File: src/rtl/nn_mac_layer_if.sv
// Handshake and config bundle for nn_mac_layer.
// master: the side driving samples, coefficients and out_ready.
// slave : the MAC layer itself.
interface nn_mac_layer_if #(
    parameter int DATA_W = 8,
    parameter int WGT_W  = 8,
    parameter int N_HID  = 2
);
    localparam int CFG_AW = $clog2(3*N_HID+1);

    logic              in_valid;
    logic              in_ready;
    logic [DATA_W-1:0] in_data;
    logic              out_valid;
    logic              out_ready;
    logic [DATA_W-1:0] out_data;
    logic              cfg_we;
    logic [CFG_AW-1:0] cfg_addr;
    logic [WGT_W-1:0]  cfg_wdata;
    logic              sat_flag;

    modport master (
        output in_valid, in_data, out_ready, cfg_we, cfg_addr, cfg_wdata,
        input  in_ready, out_valid, out_data, sat_flag
    );

    modport slave (
        input  in_valid, in_data, out_ready, cfg_we, cfg_addr, cfg_wdata,
        output in_ready, out_valid, out_data, sat_flag
    );
endinterface

File: src/rtl/nn_mac_layer.sv
// Time-multiplexed two-layer neural net on one shared multiply-accumulate.
// Hidden neurons: h[i] = clamp(x*w[i] + b[i]); output: y = clamp(sum v[i]*h[i] + c).
// Optional macro NN_SAT_FLAG_EN: enables the sticky upper-clamp indicator sat_flag;
// when undefined sat_flag is tied low and the detection logic is absent.
//
// state | meaning
// IDLE  | ready for a sample, config writes accepted
// HID   | one hidden neuron per cycle into h[idx]
// OUT   | acc += v[idx]*h[idx], one term per cycle
// FIN   | phase 0 adds output bias c, phase 1 clamps acc into out_data
// DONE  | result held until out_ready
module nn_mac_layer #(
    parameter int DATA_W = 8,
    parameter int WGT_W  = 8,
    parameter int N_HID  = 2
) (
    input logic            clk,
    input logic            rst_n,
    nn_mac_layer_if.slave  bus
);
    localparam int CFG_AW = $clog2(3*N_HID+1);
    localparam int ACC_W  = DATA_W + WGT_W + $clog2(N_HID+1) + 2;
    localparam int IDX_W  = (N_HID > 1) ? $clog2(N_HID) : 1;
    localparam int N_COEF = 3*N_HID + 1;
    localparam logic [IDX_W-1:0]        IDX_LAST = IDX_W'(N_HID-1);
    localparam logic signed [ACC_W-1:0] Z_MAX    = ACC_W'((1 << DATA_W) - 1);

    typedef enum logic [2:0] {S_IDLE, S_HID, S_OUT, S_FIN, S_DONE} state_t;

    function automatic logic over_max(input logic signed [ACC_W-1:0] z);
        return z > Z_MAX;
    endfunction

    function automatic logic [DATA_W-1:0] clamp(input logic signed [ACC_W-1:0] z);
        if (z[ACC_W-1])
            return '0;
        else if (z > Z_MAX)
            return '1;
        else
            return z[DATA_W-1:0];
    endfunction

    function automatic logic signed [ACC_W-1:0] sx(input logic [WGT_W-1:0] c);
        return {{(ACC_W-WGT_W){c[WGT_W-1]}}, c};
    endfunction

    function automatic logic signed [ACC_W-1:0] zx(input logic [DATA_W-1:0] d);
        return {{(ACC_W-DATA_W){1'b0}}, d};
    endfunction

    state_t                    state_q, state_d;
    logic [WGT_W-1:0]          coef [N_COEF];
    logic [DATA_W-1:0]         h_q  [N_HID];
    logic [DATA_W-1:0]         x_q;
    logic [DATA_W-1:0]         out_q;
    logic [IDX_W-1:0]          idx_q;
    logic                      fin_q;
    logic signed [ACC_W-1:0]   acc_q;

    logic [CFG_AW-1:0]         a_w, a_b, a_v;
    logic signed [ACC_W-1:0]   hid_z, out_term;
    logic                      accept, cfg_hit, idx_last;

    assign accept   = bus.in_valid && (state_q == S_IDLE);
    assign cfg_hit  = bus.cfg_we && (state_q == S_IDLE) && (bus.cfg_addr <= CFG_AW'(3*N_HID));
    assign idx_last = (idx_q == IDX_LAST);

    assign bus.in_ready  = (state_q == S_IDLE);
    assign bus.out_valid = (state_q == S_DONE);
    assign bus.out_data  = out_q;

    // Shared MAC operands: coefficient addresses follow the config map layout.
    always_comb begin
        a_w      = CFG_AW'(idx_q);
        a_b      = a_w + CFG_AW'(N_HID);
        a_v      = a_w + CFG_AW'(2*N_HID);
        hid_z    = zx(x_q) * sx(coef[a_w]) + sx(coef[a_b]);
        out_term = sx(coef[a_v]) * zx(h_q[idx_q]);
    end

    // State register.
    always_ff @(posedge clk or negedge rst_n) begin
        if (!rst_n)
            state_q <= S_IDLE;
        else
            state_q <= state_d;
    end

    // Next-state decode.
    always_comb begin
        state_d = state_q;
        case (state_q)
            S_IDLE: if (bus.in_valid)  state_d = S_HID;
            S_HID:  if (idx_last)      state_d = S_OUT;
            S_OUT:  if (idx_last)      state_d = S_FIN;
            S_FIN:  if (fin_q)         state_d = S_DONE;
            S_DONE: if (bus.out_ready) state_d = S_IDLE;
            default:                   state_d = S_IDLE;
        endcase
    end

    // Coefficient file and datapath; a config write on the accept edge is seen by that sample.
    always_ff @(posedge clk or negedge rst_n) begin
        if (!rst_n) begin
            for (int i = 0; i < N_COEF; i++) coef[i] <= '0;
            for (int i = 0; i < N_HID; i++)  h_q[i]  <= '0;
            x_q   <= '0;
            out_q <= '0;
            idx_q <= '0;
            fin_q <= 1'b0;
            acc_q <= '0;
        end else begin
            if (cfg_hit)
                coef[bus.cfg_addr] <= bus.cfg_wdata;
            case (state_q)
                S_IDLE: begin
                    if (accept) begin
                        x_q   <= bus.in_data;
                        idx_q <= '0;
                        acc_q <= '0;
                        fin_q <= 1'b0;
                    end
                end
                S_HID: begin
                    h_q[idx_q] <= clamp(hid_z);
                    idx_q      <= idx_last ? '0 : idx_q + 1'b1;
                end
                S_OUT: begin
                    acc_q <= acc_q + out_term;
                    idx_q <= idx_last ? '0 : idx_q + 1'b1;
                end
                S_FIN: begin
                    if (!fin_q) begin
                        acc_q <= acc_q + sx(coef[N_COEF-1]);
                        fin_q <= 1'b1;
                    end else begin
                        out_q <= clamp(acc_q);
                    end
                end
                default: ;
            endcase
        end
    end

`ifdef NN_SAT_FLAG_EN
    logic sat_q;

    // Sticky record of any upper clamp, hidden or output.
    always_ff @(posedge clk or negedge rst_n) begin
        if (!rst_n)
            sat_q <= 1'b0;
        else if ((state_q == S_HID && over_max(hid_z)) ||
                 (state_q == S_FIN && fin_q && over_max(acc_q)))
            sat_q <= 1'b1;
    end

    assign bus.sat_flag = sat_q;
`else
    assign bus.sat_flag = 1'b0;
`endif

endmodule

File: src/flat_wrapper.sv
// flat-port wrapper written by rule: the top's interface ports become plain ports
module nn_mac_layer_flat 
#(
    parameter int DATA_W = 8,
    parameter int WGT_W  = 8,
    parameter int N_HID  = 2
)
  (clk, rst_n, bus_in_valid, bus_in_data, bus_out_ready, bus_cfg_we, bus_cfg_addr, bus_cfg_wdata, bus_in_ready, bus_out_valid, bus_out_data, bus_sat_flag);
  nn_mac_layer_if #(.DATA_W(DATA_W), .WGT_W(WGT_W), .N_HID(N_HID)) bus_i ();
  input logic clk;
  input logic rst_n;
  input wire logic [$bits(bus_i.in_valid)-1:0] bus_in_valid;
  input wire logic [$bits(bus_i.in_data)-1:0] bus_in_data;
  input wire logic [$bits(bus_i.out_ready)-1:0] bus_out_ready;
  input wire logic [$bits(bus_i.cfg_we)-1:0] bus_cfg_we;
  input wire logic [$bits(bus_i.cfg_addr)-1:0] bus_cfg_addr;
  input wire logic [$bits(bus_i.cfg_wdata)-1:0] bus_cfg_wdata;
  output wire logic [$bits(bus_i.in_ready)-1:0] bus_in_ready;
  output wire logic [$bits(bus_i.out_valid)-1:0] bus_out_valid;
  output wire logic [$bits(bus_i.out_data)-1:0] bus_out_data;
  output wire logic [$bits(bus_i.sat_flag)-1:0] bus_sat_flag;
  assign bus_i.in_valid = bus_in_valid;
  assign bus_i.in_data = bus_in_data;
  assign bus_i.out_ready = bus_out_ready;
  assign bus_i.cfg_we = bus_cfg_we;
  assign bus_i.cfg_addr = bus_cfg_addr;
  assign bus_i.cfg_wdata = bus_cfg_wdata;
  assign bus_in_ready = bus_i.in_ready;
  assign bus_out_valid = bus_i.out_valid;
  assign bus_out_data = bus_i.out_data;
  assign bus_sat_flag = bus_i.sat_flag;
  nn_mac_layer #(.DATA_W(DATA_W), .WGT_W(WGT_W), .N_HID(N_HID)) u_core (.clk(clk), .rst_n(rst_n), .bus(bus_i));
endmodule
File: config.mk
export PLATFORM = asap7
export DESIGN_NAME = nn_mac_layer_flat
export DESIGN_NICKNAME = d
export VERILOG_FILES = /design/src/rtl/nn_mac_layer_if.sv /design/src/rtl/nn_mac_layer.sv /design/src/flat_wrapper.sv
export SDC_FILE = /design/constraint.sdc
export NUM_CORES = 1
export LEC_CHECK = 0
export ABC_AREA = 1
export BUFFER_PORTS_ARGS = -buffer_cell BUFx2_ASAP7_75t_R
export CELL_PAD_IN_SITES_DETAIL_PLACEMENT = 0
export CELL_PAD_IN_SITES_GLOBAL_PLACEMENT = 1
export CORE_MARGIN = 0.75
export CORE_UTILIZATION = 50
export CORNER = WC
export CTS_CLUSTER_DIAMETER = 10
export CTS_CLUSTER_SIZE = 16
export DETAILED_ROUTE_END_ITERATION = 8
export GPL_TIMING_DRIVEN = 0
export MAX_ROUTING_LAYER = M5
export PLACE_DENSITY = 0.88
export SYNTH_ARGS = -nofsm -noshare
export SYNTH_HDL_FRONTEND = slang
export SYNTH_SLANG_ARGS = --single-unit
File: constraint.sdc
# times in ps, capacitances in fF
create_clock -name clk -period 2130 [get_ports clk]
set_input_delay 106.5 -clock clk [delete_from_list [all_inputs] [get_ports clk]]
set_output_delay 106.5 -clock clk [all_outputs]
set_load 1 [all_outputs]
# After elaboration in Yosys (flattened, before gate mapping)
# Index checks and enable logic that the tools add are counted.
dict set report totals {
  in_bits 24
  elab_cells 101
  output_inout_bits 11
  register_bits 113
}
dict set report op_classes {
  eq_ne 11
  add_sub_neg 6
  reduce_logical 16
  order_cmp 10
  n_mux 36
  multipliers 2
  bitwise 5
}
# operator n
set op_table {}
lappend op_table {{$mux 8} 16}
lappend op_table {{$bmux 8 s3} 3}
lappend op_table {{$pmux 20 s3} 1}
lappend op_table {{$bwmux 56} 1}
lappend op_table {{$gt 20x9->1 const B} 2}
lappend op_table {{$mux 20} 2}
lappend op_table {{$demux 8 s3} 1}
lappend op_table {{$add 20x20->20} 1}
lappend op_table {{$add 20x8->20} 1}
lappend op_table {{$add 17x8->18} 1}
lappend op_table {{$mul 8x9->17} 1}
lappend op_table {{$mul 9x8->17} 1}
lappend op_table {{$bwmux 16} 1}
lappend op_table {{$ge 4x4->1 const B} 4}
lappend op_table {{$mux 3} 5}
lappend op_table {{$pmux 3 s5} 1}
lappend op_table {{$not 3->4} 3}
lappend op_table {{$demux 8 s1} 1}
lappend op_table {{$ne 2x1->1 const B} 4}
lappend op_table {{$reduce_and 2->1} 4}
lappend op_table {{$eq 3x2->1 const B} 2}
lappend op_table {{$ne 2x2->1 const B} 3}
lappend op_table {{$logic_and 1x1->1} 5}
lappend op_table {{$reduce_and 5->1} 1}
lappend op_table {{other kinds (18)} 21}

# Depth between registers and ports, before layout
# Gate-level depths: netlist of run 1.
dict set report logic_depth {
  ltp_word 11
  depth_mapped 38
  depth_no_buf 33
}

# Least setup slack after synthesis of run 1
# Ideal clock, no wire load.
dict set report synth_path {
  path_kind {register to register}
  startpoint {reg u_core.idx_q, in the netlist u_core.idx_last}
  endpoint {reg u_core.acc_q[18]}
  slack_ps 594.5
  setup_time_ps 36.6
  period_less_slack_ps 1535.5
  t_required_ps 2093.4
  t_arrival_ps 1498.9
  stages_incl_launch_ff 39
  path_buffers 7
  cell_sequence {DFFASRHQNx1 -> BUFx12f -> BUFx12f -> BUFx6f -> BUFx2 -> BUFx2 -> OA21x2 -> BUFx2 -> NOR2x1 -> XOR2x2 -> AO32x1 -> BUFx2 -> FAx1 -> INVx1 -> FAx1 -> INVx1 -> FAx1 -> AND2x2 -> (+3 left out) -> NAND2x1 -> XNOR2x2 -> OA21x2 -> NAND2x1 -> AO21x1 -> FAx1 -> INVx1 -> FAx1 -> INVx1 -> NAND2x1 -> AND2x2 -> AOI21x1 -> OAI21x1 -> AOI21x1 -> NAND2x1 -> OAI21x1 -> AND2x2 -> OAI21x1}
}
dict set report synth_between {
  elab_chain_len 8
  elab_cells_between_ends 12
  classes_between {2 x add/sub; 1 x mul; 7 x mux; 2 x bitwise}
}
# element line_no
set synth_lines {}
lappend synth_lines {{start: declaration} nn_mac_layer.sv:56} ;# logic [IDX_W-1:0] idx_q;
lappend synth_lines {{start signal: assignment} nn_mac_layer.sv:126} ;# idx_q <= idx_last ? '0 : idx_q + 1'b1;
lappend synth_lines {{start signal: assignment} nn_mac_layer.sv:130} ;# idx_q <= idx_last ? '0 : idx_q + 1'b1;
lappend synth_lines {{$add 1x3->3} nn_mac_layer.sv:76} ;# a_v = a_w + CFG_AW'(2*N_HID);
lappend synth_lines {{$not 3->4 (not written as such)} nn_mac_layer.sv:78} ;# out_term = sx(coef[a_v]) * zx(h_q[idx_q]);
lappend synth_lines {{$bmux 8 s3} nn_mac_layer.sv:78}
lappend synth_lines {{$mux 8 (not written as such) (2 in a row)} nn_mac_layer.sv:78}
lappend synth_lines {{$mul 8x9->17 (*)} nn_mac_layer.sv:78}
lappend synth_lines {{$add 20x20->20 (*)} nn_mac_layer.sv:129} ;# acc_q <= acc_q + out_term;
lappend synth_lines {{$pmux 20 s3 (*)} nn_mac_layer.sv:115} ;# case (state_q)
lappend synth_lines {{end signal: assignment} nn_mac_layer.sv:129}
lappend synth_lines {{end signal: assignment} nn_mac_layer.sv:134} ;# acc_q <= acc_q + sx(coef[N_COEF-1]);
lappend synth_lines {{end: declaration} nn_mac_layer.sv:58} ;# logic signed [ACC_W-1:0] acc_q;
# Every way passes the cells marked *; elsewhere a longest branch is shown, timed or not. The select of a mux whose other input is x is not followed.
# A chain may end at the register's enable or synchronous reset.

# Worst setup path after layout of run 1
# Ends and elaborated chain as after synthesis.

==> out/metrics.yaml, run 1 <==
slowest_delay_ps: 123
cp-end-kind: "register"
cp_common_cell: "FAx1"
final_area_um2: 181
via_per_inst: 6.51
initial_core_util_pct: 50.9
m2_usage_pct: 22.9
wl_m3_mm: 1.61
synth_cells: 1355
setup_violations: 0
drc_errors: 0
synth_area_um2: 164
drt_pass1_iterations: 4
clock_latency_ps: 130
maxSlewViolCount: 0
grt_pass1_wl_mm: 5.00
setup_tns_ps: 0
crit_type: "register to register"
max_freq_mhz: 595
rows: 66
diodes: 0
portBuffers: 32
synth_top_cells_by_count: "253 x INVx1, 194 x NOR2x1, 118 x AO21x1"
synth_seq_cells: 113
htree_num_levels: 4
tightest_slew_ps: 186
postCtsSetupBuffers: 0
synthFlopType: "DFFASRHQNx1"
slowest_stage: "FAx1"
clk_path_buf_depth: 2
dpl_cell_area_um2: 175
drtAntennaViolNets: 0
use_m4_pct: 1.74
grt_pass1_vias: 10389
critPathLaunchType: "register"
grt_max_degree: 42
rsz0062_at_grt: "false"
die_width_um: 19.6
grt_use_total_pct: 13.0
wl_per_cell_um: 1.78
fin_worst_skew_ps: 11.8
area_growth_syn_to_layout_pct: 10.3
die_area_um2: 384
worstPathArrival_ps: 1771
synth_top_area_share_pct: 26.2
m2Wirelength_mm: 1.07
period_minus_slack_ps: 1681
yosysWarningCount: 1
drive_gt1_share_pct: 23.8
relSlewSlack_pct: 41.8
synthArstFlopShare_pct: 100
gp_congestion: 0.598
clkSinkCount: 113
hp-class: "input port to async pin"
finalCoreUtilization_pct: 56.2
grt_overflow: 0
clkTransAtPathRegs_ps: 22
status: "complete, no violations"
max_cap_violations: 0
ys_seq_area_share_pct: 26.2
post_synth.cell_area_avg_um2: 0.121
finalHoldViolations: 0
grt-busiest-layer: "M2"
crit_fanout: 10
fp.coreArea_um2: 321
cp.required_ps: 2220
synth.distinct_cells: 42
synth.area.top_cells: "DFFASRHQNx1 26%, FAx1 11%, NOR2x1 10%"
wl_m4_um: 247
drt_iter0_drc: 238
ctsResizeCount: 0
vias: 10844
dpl.hpwl_mm: 2.43
tritoncts: "done"
finalCritPeriodShare_pct: 78.9
num_io_pins: 35
die_h_um: 19.6
yosysMostFrequentCell: "INVx1"
fillers: 1753
holdWs_ps: 13.8
layout.nets: 1637
cts_inserted_buffers: 17
synth_top_cell_by_area: "DFFASRHQNx1"
routed_wl_mm: 2.96
clock-root-buffer: "BUFx4"
grt_use_m3_pct: 22.0
-- layout make-up --
class / instances / area, um^2 / area share, %
Multi-Input combinational cell: 923 / 104 / 57.7
Sequential cell: 113 / 42.8 / 23.7
Inverter: 259 / 11.4 / 6.34
Buffer: 58 / 5.04 / 2.79
Tie cell: 114 / 4.99 / 2.76
Clock buffer: 21 / 4.10 / 2.27
Tap cell: 132 / 3.85 / 2.13
Timing Repair Buffer: 35 / 3.09 / 1.71
Clock inverter: 10 / 0.933 / 0.517
-- placed cells by master, fill, tap and decap left out, types with 6 or more instances in the layout --
| cell type | n |
|---|---|
| AND2x2 | 93 |
| AND3x1 | 34 |
| AO21x1 | 118 |
| AO22x1 | 7 |
| AO32x1 | 9 |
| AOI21x1 | 39 |
| BUFx10 | 17 |
| BUFx2 | 82 |
| DFFASRHQNx1 | 113 |
| FAx1 | 92 |
| INVx1 | 253 |
| MAJx2 | 7 |
| NAND2x1 | 107 |
| NAND3x1 | 7 |
| NOR2x1 | 194 |
| OA21x2 | 36 |
| OAI21x1 | 53 |
| OR2x2 | 6 |
| OR3x1 | 6 |
| TIEHIx1 | 113 |
| XNOR2x2 | 13 |
| XOR2x2 | 70 |
-- critical path, delay by kind of cell, from the launching register on --
family	cells	cell delay, ps
buffers and inverters	11	446
AND/OR/NAND/NOR	11	368
adder cells (fa/ha/maj)	5	343
AO/OA/AOI/OAI	9	289
flip-flops	1	97
XOR/XNOR	2	88
-- what timing repair did --
item | CTS | global route
endpoints found under the setup margin | 0 | 0
hold buffers | 1 | 0
hold endpoints to repair | 35 | 0
-- cell families after synthesis --
kind of cell | Yosys count | share of synthesized area (%)
and+or+nand+nor | 461 | 25.5
buffers and inverters | 317 | 10.1
xor gates and xnor gates | 87 | 8.56
AOI/OAI and AO/OA | 276 | 17.6
DFF | 113 | 26.2
other | 2 | 0.0534
adders and majority gates | 99 | 12.0
-- per-layer routing --
metal / vias up / share of wire, %
M3: 488 / 54
M4: 43 / 8.3
M1: 4172 / -
M6: 0 / 0
M2: 6141 / 36
M5: 0 / 1.3
M7: - / 0
-- state kept, by name (all words and copies together), names as in the netlist --
signal,cells
u_core.h_q,16
u_core.state_q,3
u_core.bus.out_data,8
u_core.acc_q,20
u_core.idx_last,1
u_core.x_q,8
u_core.fin_q,1
u_core.coef,56
-- through the flow --
step,worst slack (ps),std cells
after floorplan,594,1467
after CTS,449,1665
after global routing,365,1665
final,449,1665
after detailed placement,455,1633
after global placement,468,1631
-- worst paths after layout --
check | endpoint | slack (ps) | cells after the start | startpoint
max in group asynchronous | u_core.acc_q[18] | 1979 | 3 | rst_n
min in group clk | u_core.x_q[2] | 27 | 3 | bus_in_data[2]
worst min register to register | u_core.acc_q[8] | 85 | 1 | u_core.acc_q[8]
worst max-delay path | u_core.acc_q[18] | 449 | 38 | u_core.idx_last
worst max register to register | u_core.acc_q[18] | 449 | 38 | u_core.idx_last
worst min-delay path | u_core.coef[15] | 14 | 2 | rst_n
Power of run 1 is left out: the tool's default activity adds up to more than one toggle a clock period on the data nets, which glitch-free logic cannot reach.
==> inputs of run 2 (changes only) <==
Clock period 2130 ps to 1750 ps, I/O delays scaled along.
==> out/metrics.yaml, run 2 (same netlist as run 1, synthesis figures left out) <==
status: "complete, no violations"
initial_core_util_pct: 50.9
tightest_slew_ps: 183
mostFrequentLayoutCells: "253 x INVx1, 194 x NOR2x1, 118 x AO21x1, 113 x DFFASRHQNx1, 113 x TIEHIx1"
vias: 10886
grt_pass1_vias: 10401
slowest_stage: "DFFASRHQNx1"
rsz0062_at_grt: "false"
grt_max_degree: 42
relSlewSlack_pct: 42.9
routed_wl_mm: 2.96
fp.coreArea_um2: 321
hp-class: "input port to register"
dpl.hpwl_mm: 2.43
wl_per_cell_um: 1.78
slowest_delay_ps: 97
die_h_um: 19.6
clkSinkCount: 113
die_area_um2: 384
reg2reg_depth: 39
regMostFlops: "u_core.coef"
cp_common_cell: "FAx1"
gp_congestion: 0.598
max_cap_violations: 0
drive_gt1_share_pct: 24.0
fin_worst_skew_ps: 11.4
critPathLaunchType: "register"
cp-end-kind: "register"
drt_pass1_iterations: 6
grt_pass1_wl_mm: 5.00
setup_violations: 0
clock_latency_ps: 130
diodes: 0
drc_errors: 0
cts_inserted_buffers: 17
maxSlewViolCount: 0
crit_type: "register to register"
num_io_pins: 35
finalCritPeriodShare_pct: 94.5
setup_slack_ps: 95.4
clock-root-buffer: "BUFx4"
drtAntennaViolNets: 0
largest_register_ffs: 56
dp_slack_ps: 74.8
max_freq_mhz: 604
clkTransAtPathRegs_ps: 21
clk_path_buf_depth: 2
finalCoreUtilization_pct: 56.3
finalNonFillerCells: 1669
setup_tns_ps: 0
die_width_um: 19.6
via_per_inst: 6.52
ctsResizeCount: 0
final_common_cell: "INVx1"
finalHoldViolations: 0
cp.required_ps: 1840
htree_num_levels: 4
rows: 66
portBuffers: 32
tritoncts: "done"
grt_overflow: 0
grt_use_total_pct: 13.0
worstPathArrival_ps: 1745
place_inst: 1633
drt_iter0_drc: 253
period_minus_slack_ps: 1655
crit_fanout: 10
layout.nets: 1641
hold_depth: 3
reg_top3: "u_core.coef: 56 flops, u_core.acc_q: 20 flops, u_core.h_q: 16 flops"
area_growth_syn_to_layout_pct: 10.5
[run 2: cell types whose count changed in the layout (fill, tap and decap cells not counted), sizes merged]
cell  previous run  this run
BUF            114       118
[run 2: worst paths after layout]
check / startpoint / to / slack [ps]
worst max register to register: u_core.idx_last / u_core.acc_q[18] / 95
worst max-delay path: u_core.idx_last / u_core.acc_q[18] / 95
max in group asynchronous: rst_n / u_core.acc_q[18] / 1604
worst min register to register: u_core.acc_q[8] / u_core.acc_q[8] / 85
worst min-delay path: bus_in_data[2] / u_core.x_q[2] / 8
min in group asynchronous: rst_n / u_core.coef[11] / 19
[run 2: metal layers]
metal / global-route usage [%] / vias to the layer above / wire length (um)
M2: 22.9 / 6159 / 1060
M3: 22.1 / 509 / 1610
M5: 1.62 / 0 / 36
M4: 1.73 / 38 / 251
M7: - / - / 0
M6: - / 0 / 0
M1: - / 4180 / -
[run 2: layout make-up]
type                            instances  area [um^2]
Buffer                                 58         5.04
Clock buffer                           21         4.10
Clock inverter                         10        0.933
Fill cell                            1752          141
Inverter                              259         11.4
Multi-Input combinational cell        923          104
Sequential cell                       113         42.8
Tap cell                              132         3.85
Tie cell                              114         4.99
Timing Repair Buffer                   39         3.40
[run 2: critical path, delay by kind of cell (launching register included)]
family	cells	cell delay, ps
AOI/OAI and AO/OA	9	289
and+or+nand+nor	11	324
buffers and inverters	12	490
xor gates and xnor gates	2	97
DFF	1	97
adders and majority gates	5	307
[run 2: timing repair]
item,CTS,global route
setup endpoints to repair,0,2
setup buffers,0,1
hold endpoints to repair,35,1
hold buffers,3,1
[run 2: per-stage QoR]
stage | instance area, um^2 | hold WS, ps
floorplan | 169 | 59.3
global placement | 175 | 83.9
detailed placement | 175 | 83.9
CTS | 181 | 4.90
global route | 181 | 0.535
finish | 181 | 8.23
Power of run 2 is left out for the same reason.
